**config.mk**
```make
export PLATFORM = ihp-sg13g2
export DESIGN_NAME = dac_spi_receiver
export DESIGN_NICKNAME = d
export VERILOG_FILES = /design/src/rtl/dac_spi_receiver.sv
export SDC_FILE = /design/constraint.sdc
export NUM_CORES = 1
export LEC_CHECK = 0
export BUFFER_PORTS_ARGS = -buffer_cell sg13g2_buf_4
export CORE_MARGIN = 20
export CORE_UTILIZATION = 45
export CTS_BUF_LIST = sg13g2_buf_8
export DETAILED_ROUTE_END_ITERATION = 7
export PLACE_DENSITY = 0.66
export SKIP_CTS_REPAIR_TIMING = 1
export SLEW_MARGIN = 15
export SYNTH_ARGS = -nofsm -noshare
export SYNTH_HDL_FRONTEND = slang
export SYNTH_SLANG_ARGS = --single-unit
```
**constraint.sdc**
```tcl
create_clock -name clk100 -period 1.53 [get_ports clk100]
set_input_delay 0.0765 -clock clk100 [delete_from_list [all_inputs] [get_ports clk100]]
set_output_delay 0.0765 -clock clk100 [all_outputs]
set_load 0.01 [all_outputs]
```
**src/rtl/dac_spi_receiver.sv**
```systemverilog
// Receives 16-bit DAC command frames from an asynchronous SPI-style bus into clk100.
// Optional shutdown handling is compiled in with DAC_RX_SHDN_EN.
module dac_spi_receiver #(
    parameter int SYNC_STAGES = 2
) (
    input  logic        clk100,
    input  logic        rst_n,
    input  logic        cs,
    input  logic        sclk,
    input  logic        sdi,
    input  logic        ldac,
    output logic [11:0] out_a,
    output logic [11:0] out_b,
    output logic        update,
    output logic        shdn_a,
    output logic        shdn_b,
    output logic        frame_err,
    output logic [15:0] frame_cnt
);

    typedef enum logic [1:0] {
        WAIT_HIGH = 2'd0,
        IDLE      = 2'd1,
        SHIFT     = 2'd2
    } state_t;

    state_t state, state_nxt;

    logic [SYNC_STAGES-1:0] cs_sync, sclk_sync, sdi_sync, ldac_sync;
    logic                   cs_d, sclk_d, sdi_d, ldac_d;
    logic                   cs_fall, cs_rise, sclk_rise, ldac_fall;

    logic        start, shift_en, accept, reject;
    logic [15:0] shreg;
    logic [4:0]  bit_cnt;

    logic [11:0] in_a_data, in_b_data, nxt_a_data, nxt_b_data;
    logic        in_a_on, in_b_on, nxt_a_on, nxt_b_on;

    // Edge events are registered, so the *_d levels line up with the event cycle.
    always_ff @(posedge clk100 or negedge rst_n) begin
        if (!rst_n) begin
            cs_sync   <= '0;
            sclk_sync <= '0;
            sdi_sync  <= '0;
            ldac_sync <= '0;
            cs_d      <= 1'b0;
            sclk_d    <= 1'b0;
            sdi_d     <= 1'b0;
            ldac_d    <= 1'b0;
            cs_fall   <= 1'b0;
            cs_rise   <= 1'b0;
            sclk_rise <= 1'b0;
            ldac_fall <= 1'b0;
        end else begin
            cs_sync   <= {cs_sync[SYNC_STAGES-2:0], cs};
            sclk_sync <= {sclk_sync[SYNC_STAGES-2:0], sclk};
            sdi_sync  <= {sdi_sync[SYNC_STAGES-2:0], sdi};
            ldac_sync <= {ldac_sync[SYNC_STAGES-2:0], ldac};
            cs_d      <= cs_sync[SYNC_STAGES-1];
            sclk_d    <= sclk_sync[SYNC_STAGES-1];
            sdi_d     <= sdi_sync[SYNC_STAGES-1];
            ldac_d    <= ldac_sync[SYNC_STAGES-1];
            cs_fall   <= cs_d & ~cs_sync[SYNC_STAGES-1];
            cs_rise   <= ~cs_d & cs_sync[SYNC_STAGES-1];
            sclk_rise <= ~sclk_d & sclk_sync[SYNC_STAGES-1];
            ldac_fall <= ldac_d & ~ldac_sync[SYNC_STAGES-1];
        end
    end

    always_ff @(posedge clk100 or negedge rst_n) begin
        if (!rst_n) state <= WAIT_HIGH;
        else        state <= state_nxt;
    end

    always_comb begin
        state_nxt = state;
        case (state)
            WAIT_HIGH: if (cs_d)    state_nxt = IDLE;
            IDLE:      if (cs_fall) state_nxt = SHIFT;
            SHIFT:     if (cs_rise) state_nxt = IDLE;
            default:                state_nxt = WAIT_HIGH;
        endcase
    end

    always_comb begin
        start    = 1'b0;
        shift_en = 1'b0;
        accept   = 1'b0;
        reject   = 1'b0;
        case (state)
            IDLE:  start = cs_fall;
            SHIFT: begin
                shift_en = sclk_rise & ~cs_rise;
                accept   = cs_rise & (bit_cnt == 5'd16);
                reject   = cs_rise & (bit_cnt != 5'd16);
            end
            default: ;
        endcase
    end

    always_ff @(posedge clk100) begin
        if (start)         shreg <= '0;
        else if (shift_en) shreg <= {shreg[14:0], sdi_d};
    end

    // Counter saturates at 17 so over-long frames stay distinguishable from 16.
    always_ff @(posedge clk100 or negedge rst_n) begin
        if (!rst_n) begin
            bit_cnt <= '0;
        end else if (start) begin
            bit_cnt <= '0;
        end else if (shift_en && bit_cnt != 5'd17) begin
            bit_cnt <= bit_cnt + 5'd1;
        end
    end

    always_comb begin
        nxt_a_data = in_a_data;
        nxt_a_on   = in_a_on;
        nxt_b_data = in_b_data;
        nxt_b_on   = in_b_on;
        if (accept) begin
            if (shreg[15]) begin
                nxt_b_data = shreg[11:0];
                nxt_b_on   = shreg[12];
            end else begin
                nxt_a_data = shreg[11:0];
                nxt_a_on   = shreg[12];
            end
        end
    end

    always_ff @(posedge clk100 or negedge rst_n) begin
        if (!rst_n) begin
            in_a_data <= '0;
            in_a_on   <= 1'b0;
            in_b_data <= '0;
            in_b_on   <= 1'b0;
            frame_err <= 1'b0;
            frame_cnt <= '0;
            update    <= 1'b0;
        end else begin
            in_a_data <= nxt_a_data;
            in_a_on   <= nxt_a_on;
            in_b_data <= nxt_b_data;
            in_b_on   <= nxt_b_on;
            frame_err <= reject;
            update    <= ldac_fall;
            if (accept) frame_cnt <= frame_cnt + 16'd1;
        end
    end

    // Loads use the next-state input registers so a same-cycle accept is forwarded.
`ifdef DAC_RX_SHDN_EN
    always_ff @(posedge clk100 or negedge rst_n) begin
        if (!rst_n) begin
            out_a  <= '0;
            out_b  <= '0;
            shdn_a <= 1'b0;
            shdn_b <= 1'b0;
        end else if (ldac_fall) begin
            shdn_a <= ~nxt_a_on;
            shdn_b <= ~nxt_b_on;
            out_a  <= nxt_a_on ? nxt_a_data : 12'h000;
            out_b  <= nxt_b_on ? nxt_b_data : 12'h000;
        end
    end

    logic unused_bits;
    assign unused_bits = ^shreg[14:13];
`else
    always_ff @(posedge clk100 or negedge rst_n) begin
        if (!rst_n) begin
            out_a <= '0;
            out_b <= '0;
        end else if (ldac_fall) begin
            out_a <= nxt_a_data;
            out_b <= nxt_b_data;
        end
    end

    assign shdn_a = 1'b0;
    assign shdn_b = 1'b0;

    logic unused_bits;
    assign unused_bits = ^{shreg[14:13], nxt_a_on, nxt_b_on};
`endif

endmodule

```
==> results.py, run 1 <==
metrics = {
    "outcome": {
        "outcome": "complete, but fails checks",
        "violations": "max-fanout violations",
    },
    "floorplan": {
        "num_tap_cells": 0,
        "dieArea_sq_mm": 0.0302,
        "io-pin-count": 50,
        "rows": 34,
        "coreArea_sq_mm": 0.0171,
        "die_w_um": 174,
        "dieHeight_um": 174,
        "initial_core_util_pct": 47.0,
    },
    "setup_path": {
        "cp_slowest_stage_delay_ps": 280,
        "crit_slowest_cell": "or4_1",
        "crit_buf_inv": 2,
        "start_kind": "flip-flop",
        "crit_arrival_ps": 1460,
        "cp_top_family": "simple AND/OR/NAND/NOR gates",
        "critPathKind": "reg -> reg",
        "required_ps": 1630,
        "end_kind": "flip-flop",
        "crit_fanout": 8,
        "crit_chain": "nand3b_1, or4_1, buf_4, buf_2, o21ai_1, a22oi_1",
    },
    "cts": {
        "clk_pin_slew_worst_paths_ps": 30,
        "clk_latency_ps": 230,
        "cts_sinks": 105,
        "cts_tree": "done",
        "cts_made_buffers": 17,
        "clk_path_buf_depth": 2,
        "cts-root-buf": "buf_8",
        "htree_num_levels": 4,
    },
    "place": {
        "place_congestion": 0.515,
        "port_buffers": 47,
        "placed_cells": 534,
        "dp_hpwl_um": 10100,
        "placed_area_sq_mm": 0.00907,
    },
    "synth": {
        "synth_compound_area_share_pct": 12.6,
        "synthesis.area_sq_mm": 0.00807,
        "ys.flop_type": "dfrbpq_1",
        "synth_cell_types": 28,
        "synth_cells": 442,
        "synth-seq-cells": 105,
        "synth_comb_area_leader": "simple AND/OR/NAND/NOR gates",
        "yosysWarningCount": 1,
        "yosysSeqAreaShare_pct": 63.8,
        "synth_xor_area_share_pct": 3.42,
        "synthSimpleGateAreaFrac_pct": 14.2,
        "synthMuxAreaShare_pct": 0,
        "syn_area_per_cell_sq_um": 18.2,
    },
    "routing": {
        "ant_nets": 0,
        "vias": 3268,
        "wl_per_cell_um": 23.0,
        "route.detailed.drc": 0,
        "via_per_inst": 5.81,
        "routed_wl_um": 12900,
        "dr.pass1.iters": 4,
        "wl_metal2_um": 7110,
        "route.metal3.wl_um": 5700,
        "wl_metal4_um": 133,
        "drtIter0Drc": 132,
    },
    "job": {
        "cap_violations": 0,
    },
    "sta": {
        "rsz0062_at_grt": "no",
        "finalSetupTns_ps": 0,
        "clock.fmax_mhz": 737,
        "hold_viol": 0,
        "drv_fanout": 1,
        "fin_crit_ps": 1360,
        "drv_slew": 0,
        "worst_pin_slew_ps": 272,
        "finClkSkew_ps": 4.82,
        "setup_viol": 0,
        "relSlewSlack_pct": 89.1,
        "fin_crit_sh_pct": 88.7,
    },
    "global_routing": {
        "grt_usage_pct": 6.04,
        "grtUsagemetal2_pct": 15.0,
        "grt_max_degree": 17,
        "gr-total-overflow": 0,
        "grt_pass1_wl_um": 21400,
        "antenna_found_initial": 0,
        "gr-max-usage-layer": "Metal2",
        "grt_pass1_vias": 3501,
        "grt_use_metal4_pct": 0,
        "use_metal3_pct": 9.76,
    },
    "layout": {
        "nNetsFinal": 563,
        "diodes": 0,
        "final_cell_count_no_fill": 562,
        "num-fill-cells": 952,
        "synthToLayoutAreaGrowth_pct": 18.7,
        "drive_above_1_share_pct": 12.8,
        "stdcell_area_sq_mm": 0.00958,
        "utilization_pct": 55.8,
    },
    "pwr": {
        "p_seq_share_pct": 68.5,
        "power.switching_mw": 0.873,
        "swShare_pct": 15.3,
        "ir_drop_v": 0.00697,
        "power_leakage_nw": 523,
        "pwr-share-comb_pct": 5.9,
        "power_density_mw_per_mm2": 596,
        "p_clk_share_pct": 25.5,
        "intPower_mw": 4.84,
    },
    "hold_path": {
        "hold_path.class": "in -> async",
    },
}
cell families after synthesis:
family | after synthesis
AO/OA/AOI/OAI | 107
XOR/XNOR | 19
buffers and inverters | 70
flip-flops | 105
other | 2
AND/OR/NAND/NOR | 139
sequential cells by signal (all words and copies together), names as in the netlist:
name	cells
frame_cnt	16
shreg	16
in_a_data	12
in_b_data	12
out_a	12
out_b	12
bit_cnt	5
cs_sync	2
ldac_sync	2
sclk_sync	2
sdi_sync	2
state	2
cs_d	1
cs_fall	1
cs_rise	1
frame_err	1
ldac_d	1
ldac_fall	1
sclk_d	1
sclk_rise	1
sdi_d	1
update	1
Yosys cell counts (all sizes together), types with 2 or more instances:
master,count,area [sq um]
nor3,2,18.1
a21oi,43,390
nand2,62,450
and2,6,54.4
nor2b,8,72.6
nor2,30,218
xnor2,11,160
o21ai,39,354
buf,28,240
a22oi,24,260
nor4,7,76.2
or4,2,29.0
inv,42,229
nand2b,4,36.3
xor2,8,116
dfrbpq,105,5140
nand3,7,63.5
nand4,7,76.2
power groups by stage:
| stage | combinational (mW) | sequential, mW | clock, mW |
|---|---|---|---|
| 4_1_cts | 0.340 | 3.92 | 1.49 |
| 2_1_floorplan | 0.144 | 3.95 | 0 |
| 6_report | 0.338 | 3.91 | 1.46 |
| 3_5_place_dp | 0.338 | 3.95 | 0 |
| 3_3_place_gp | 0.332 | 3.94 | 0 |
| 5_1_grt | 0.379 | 3.92 | 1.58 |
worst reg2reg max path: stages, from the launching register on:
cell	delay (ps)
dfrbpq_1	220
nand3b_1	180
or4_1	280
buf_4	130
buf_2	130
o21ai_1	200
a22oi_1	100
cell usage in the layout, fill, tap and decap left out, drive strengths merged, types with 8 or more instances in the layout:
cell / n
dfrbpq: 105
a22oi: 24
buf: 121
o21ai: 39
tiehi: 16
nand2: 62
xnor2: 11
inv: 49
a21oi: 43
nor2: 30
nor2b: 8
xor2: 8
final timing paths:
| check | end | startpoint | slack (ps) | depth (start not counted) |
|---|---|---|---|---|
| worst max-delay path | out_b[0] | state[0] | 170 | 6 |
| worst min-delay path | ldac_sync[0] | rst_n | 60 | 1 |
| worst max register to register | out_b[0] | state[0] | 170 | 6 |
| worst min register to register | ldac_sync[1] | ldac_sync[0] | 190 | 0 |
| max in group asynchronous | bit_cnt[0] | rst_n | 950 | 3 |
| min in group clk100 | ldac_sync[1] | ldac_sync[0] | 190 | 0 |
metrics by stage:
step / worst slack, ps / power, mW / hold slack (ps)
after floorplan: 454 / 4.09 / 109
after global placement: 246 / 4.28 / 169
after detailed placement: 189 / 4.29 / 169
after CTS: 194 / 5.75 / -81.0
after global routing: 85.8 / 5.88 / 41.7
final: 173 / 5.71 / 57.7
per-layer routing:
| layer | part of all wire, % | vias up |
|---|---|---|
| Metal2 | 55 | 1465 |
| Metal1 | - | 1771 |
| Metal3 | 44 | 32 |
| Metal4 | 1.0 | 0 |
| Metal5 | 0 | - |
cell type report:
class | instances | area (sq um) | area share (%)
tie cells | 18 | 131 | 1.36
clock inverters | 7 | 38.1 | 0.398
inverters | 42 | 229 | 2.39
clock buffers | 17 | 401 | 4.19
multi-input cells | 265 | 2440 | 25.5
repair buffers | 108 | 1200 | 12.5
flip-flops and latches | 105 | 5140 | 53.7
Note: power is estimated with default switching activity, not from simulation.
==> run 2: changes to the inputs <==
--- a/config.mk
+++ b/config.mk
@@ -6,13 +6,15 @@
 export NUM_CORES = 1
 export LEC_CHECK = 0
 export BUFFER_PORTS_ARGS = -buffer_cell sg13g2_buf_4
+export CELL_PAD_IN_SITES_DETAIL_PLACEMENT = 0
+export CELL_PAD_IN_SITES_GLOBAL_PLACEMENT = 2
 export CORE_MARGIN = 20
-export CORE_UTILIZATION = 45
+export CORE_UTILIZATION = 41
 export CTS_BUF_LIST = sg13g2_buf_8
 export DETAILED_ROUTE_END_ITERATION = 7
-export PLACE_DENSITY = 0.66
+export PLACE_DENSITY_LB_ADDON = 0.1
 export SKIP_CTS_REPAIR_TIMING = 1
-export SLEW_MARGIN = 15
+export SLEW_MARGIN = 10
 export SYNTH_ARGS = -nofsm -noshare
 export SYNTH_HDL_FRONTEND = slang
 export SYNTH_SLANG_ARGS = --single-unit
==> results.py, run 2 (synthesis results as in run 1) <==
metrics = {
    "floorplan": {
        "dieArea_sq_mm": 0.0325,
        "die_w_um": 180,
        "num_tap_cells": 0,
        "io-pin-count": 50,
        "initial_core_util_pct": 42.4,
        "rows": 36,
        "coreArea_sq_mm": 0.0190,
        "dieHeight_um": 180,
    },
    "pwr": {
        "power_leakage_nw": 638,
        "swShare_pct": 15.5,
        "pwr-share-comb_pct": 5.9,
        "power.switching_mw": 0.891,
        "power_mw": 5.73,
        "p_clk_share_pct": 25.8,
        "intPower_mw": 4.84,
        "power_density_mw_per_mm2": 600,
        "ir_drop_v": 0.0117,
        "p_seq_share_pct": 68.3,
    },
    "setup_path": {
        "crit_arrival_ps": 1410,
        "critPathKind": "reg -> reg",
        "cp_top_family": "simple AND/OR/NAND/NOR gates",
        "cp_slowest_stage_delay_ps": 250,
        "crit_chain": "nand3b_1, or4_1, buf_1, buf_1, o21ai_1, a22oi_1",
        "crit_buf_inv": 2,
        "crit_slowest_cell": "or4_1",
        "end_kind": "flip-flop",
        "start_kind": "flip-flop",
        "required_ps": 1630,
        "cpMostUsedCell": "buf_1",
        "crit_fanout": 8,
    },
    "sta": {
        "drv_slew": 0,
        "setup_viol": 0,
        "rsz0062_at_grt": "no",
        "finalWorstSetupSlack_ps": 226,
        "worst_pin_slew_ps": 300,
        "fin_crit_sh_pct": 85.2,
        "relSlewSlack_pct": 88.0,
        "fin_crit_ps": 1300,
        "finalSetupTns_ps": 0,
        "hold_viol": 0,
        "drv_fanout": 1,
        "finClkSkew_ps": 5.06,
        "clock.fmax_mhz": 767,
        "fin_hold_ws_ps": 49.9,
    },
    "cts": {
        "cts_made_buffers": 17,
        "cts_sinks": 105,
        "cts_tree": "done",
        "htree_num_levels": 4,
        "clk_path_buf_depth": 2,
        "clk_latency_ps": 230,
        "cts-root-buf": "buf_8",
        "clk_pin_slew_worst_paths_ps": 30,
    },
    "place": {
        "dp_hpwl_um": 10400,
        "place_congestion": 0.498,
        "port_buffers": 47,
        "placed_cells": 534,
        "preCtsSetupSlack_ps": 248,
    },
    "global_routing": {
        "grt_pass1_vias": 3540,
        "grt_usage_pct": 5.91,
        "antenna_found_initial": 0,
        "grt_max_degree": 17,
        "gr-total-overflow": 0,
        "grt_pass1_wl_um": 22400,
    },
    "layout": {
        "final_common_cell": "dfrbpq_1",
        "drive_above_1_share_pct": 11.6,
        "layout_common_cells": "dfrbpq_1 (105), nand2_1 (62), buf_1 (56)",
        "nNetsFinal": 563,
        "final_cell_count_no_fill": 562,
        "diodes": 0,
        "reg_top3": "frame_cnt (16), shreg (16)",
        "synthToLayoutAreaGrowth_pct": 18.3,
    },
    "routing": {
        "wl_per_cell_um": 24.2,
        "dr.pass1.iters": 4,
        "drtIter0Drc": 93,
        "routed_wl_um": 13600,
        "ant_nets": 0,
        "wl_metal2_um": 7060,
        "wl_metal4_um": 83,
        "route.detailed.drc": 0,
        "route.metal3.wl_um": 6400,
        "via_per_inst": 5.88,
        "vias": 3307,
    },
    "outcome": {
        "violations": "max-fanout violations",
        "outcome": "complete, but fails checks",
    },
    "job": {
        "cap_violations": 0,
    },
    "hold_path": {
        "hold_path.class": "in -> async",
    },
}
## run 2: area by class of cell
class,count,area (sq um)
clock inverter,7,38.1
clock buffer,17,401
multi-input combinational,265,2440
sequential,105,5140
fill,1113,9460
inverter,42,229
tie,18,131
timing repair buffer,108,1160
## run 2: layer usage
metal / up-vias / global-route usage, % / share of wire, %
Metal3: 30 / 9.97 / 47
Metal4: 2 / 0 / 0.61
Metal5: - / 0 / 0.29
Metal2: 1506 / 14.1 / 52
Metal1: 1769 / - / -
## run 2: worst register-to-register path: cells and delay by family (launching register included)
family	cells	stage delay [ps]
buffers and inverters	2	320
AO/OA/AOI/OAI	2	230
AND/OR/NAND/NOR	2	410
flip-flops	1	230
## run 2: metrics by stage
step	cell area, sq um	util, %
detailed placement	9040	47.6
CTS	9480	49.9
global route	9540	50.2
finish	9540	50.2
floorplan	8180	-
global placement	9040	47.6
## run 2: path summary, 6_finish.rpt
path	start	to	slack, ps	depth (start not counted)
min	rst_n	in_b_data[10]	50	1
max reg2reg	state[1]	out_a[4]	230	6
max	state[1]	out_a[4]	230	6
min in group clk100	sclk_sync[0]	sclk_sync[1]	190	0
max in group asynchronous	rst_n	frame_cnt[4]	970	3
min reg2reg	sclk_sync[0]	sclk_sync[1]	190	0
## run 2: power groups by stage
stage	logic (mW)	clock network, mW	registers (mW)
after floorplan	0.144	0	3.95
after global placement	0.342	0	3.95
after detailed placement	0.339	0	3.95
after CTS	0.343	1.53	3.91
after global routing	0.380	1.62	3.92
final	0.337	1.48	3.91
==> run 3: changes to the inputs <==
--- a/config.mk
+++ b/config.mk
@@ -9,8 +9,8 @@
 export CELL_PAD_IN_SITES_DETAIL_PLACEMENT = 0
 export CELL_PAD_IN_SITES_GLOBAL_PLACEMENT = 2
 export CORE_MARGIN = 20
-export CORE_UTILIZATION = 41
-export CTS_BUF_LIST = sg13g2_buf_8
+export CORE_UTILIZATION = 40
+export CTS_BUF_LIST = sg13g2_buf_16
 export DETAILED_ROUTE_END_ITERATION = 7
 export PLACE_DENSITY_LB_ADDON = 0.1
 export SKIP_CTS_REPAIR_TIMING = 1
==> results.py, run 3 (synthesis results as in run 1) <==
metrics = {
    "routing": {
        "wl_metal4_um": 68,
        "routed_wl_um": 13900,
        "route.detailed.drc": 0,
        "dr.max_layer_used": "Metal4",
        "vias": 3308,
        "route.metal3.wl_um": 7000,
        "drtIter0Drc": 87,
        "ant_nets": 0,
        "wl_per_cell_um": 24.9,
        "dr.pass1.iters": 4,
        "wl_metal2_um": 6870,
        "via_per_inst": 5.92,
    },
    "place": {
        "preCtsSetupSlack_ps": 198,
        "dp_hpwl_um": 10600,
        "port_buffers": 47,
        "placed_cells": 531,
        "place_congestion": 0.482,
    },
    "layout": {
        "final_common_cell": "dfrbpq_1",
        "final_cell_count_no_fill": 559,
        "drive_above_1_share_pct": 13.1,
        "num-fill-cells": 1069,
        "layout_common_cells": "dfrbpq_1 (105), nand2_1 (62), buf_4 (50)",
        "multi_input_area_sq_mm": 0.00244,
        "synthToLayoutAreaGrowth_pct": 23.0,
        "seqCellArea_sq_mm": 0.00514,
        "reg_top3": "frame_cnt (16), shreg (16)",
        "nNetsFinal": 560,
        "diodes": 0,
    },
    "global_routing": {
        "grt_usage_pct": 5.89,
        "grt_pass1_vias": 3532,
        "grt_pass1_wl_um": 22500,
        "antenna_found_initial": 0,
        "grt_max_degree": 17,
        "gr-total-overflow": 0,
    },
    "sta": {
        "drv_slew": 0,
        "hold_viol": 0,
        "relSlewSlack_pct": 87.3,
        "rsz0062_at_grt": "no",
        "finalSetupTns_ps": 0,
        "finalWorstSetupSlack_ps": 173,
        "setup_viol": 0,
        "fin_crit_sh_pct": 88.7,
        "finClkSkew_ps": 4.21,
        "worst_pin_slew_ps": 318,
        "drv_fanout": 1,
        "fin_crit_ps": 1360,
        "clock.fmax_mhz": 737,
    },
    "cts": {
        "cts-root-buf": "buf_16",
        "cts_tree": "done",
        "clk_pin_slew_worst_paths_ps": 30,
        "cts_sinks": 105,
        "cts_made_buffers": 17,
        "clk_latency_ps": 210,
        "clk_path_buf_depth": 2,
        "htree_num_levels": 4,
    },
    "setup_path": {
        "required_ps": 1610,
        "crit_arrival_ps": 1440,
        "start_kind": "flip-flop",
        "end_kind": "flip-flop",
        "crit_fanout": 8,
        "critPathKind": "reg -> reg",
    },
    "floorplan": {
        "dieHeight_um": 182,
        "die_w_um": 182,
        "initial_core_util_pct": 41.9,
        "num_tap_cells": 0,
        "rows": 36,
        "dieArea_sq_mm": 0.0331,
        "coreArea_sq_mm": 0.0193,
        "io-pin-count": 50,
    },
    "pwr": {
        "power_leakage_nw": 652,
        "ir_drop_v": 0.00925,
        "power_density_mw_per_mm2": 675,
    },
    "job": {
        "cap_violations": 0,
    },
    "outcome": {
        "violations": "max-fanout violations",
        "outcome": "complete, but fails checks",
    },
    "hold_path": {
        "hold_path.class": "in -> async",
    },
}
## run 3: cell count changes in the layout (fill, tap and decap cells not counted)
cell	change
buf_8	-17
buf_1	-11
buf_2	+5
buf_4	+3
buf_16	+17
## run 3: path summary, 6_finish.rpt
path                              startpoint      endpoint  slack [ps]  cells past startpoint
worst max-delay path                state[1]      out_a[2]         170                      7
worst min-delay path                   rst_n      out_b[6]          80                      1
worst max register to register      state[1]      out_a[2]         170                      7
worst min register to register  ldac_sync[0]  ldac_sync[1]         190                      0
max in group asynchronous              rst_n  in_b_data[4]         930                      3
min in group clk100             ldac_sync[0]  ldac_sync[1]         190                      0
## run 3: critical path, stage by stage (launching register included)
cell and delay [ps]:
dfrbpq_1 230, nand3b_1 170, nor4_1 170, buf_4 170, buf_2 120, buf_1 160
a21oi_1 110, a22oi_1 90
## run 3: power by group
group	total, mW	switching [mW]	internal (mW)
registers	3.92	0.0587	3.86
clock network	2.43	0.809	1.62
logic	0.346	0.186	0.159
## run 3: per-stage QoR
stage | instance area [sq um] | power (mW) | utilization (%) | hold slack (ps)
2_1_floorplan | 8180 | 4.09 | - | 109
3_3_place_gp | 9050 | 4.29 | 47.0 | 168
3_5_place_dp | 9050 | 4.30 | 47.0 | 168
4_1_cts | 9860 | 6.73 | 51.2 | -72.3
5_1_grt | 9920 | 6.87 | 51.5 | 72.6
6_report | 9920 | 6.69 | 51.5 | 80.0
## run 3: metal layers
layer	track usage, %	vias to the layer above
Metal1	-	1768
Metal2	13.2	1515
Metal3	10.6	25
Metal4	0	0
Metal5	0	-
## run 3: final cells by class
type | count | share of cell area, %
clock inverter | 7 | 0.384
sequential | 105 | 51.8
tie | 18 | 1.32
inverter | 42 | 2.30
timing repair buffer | 105 | 11.8
multi-input combinational | 265 | 24.6
clock buffer | 17 | 7.77
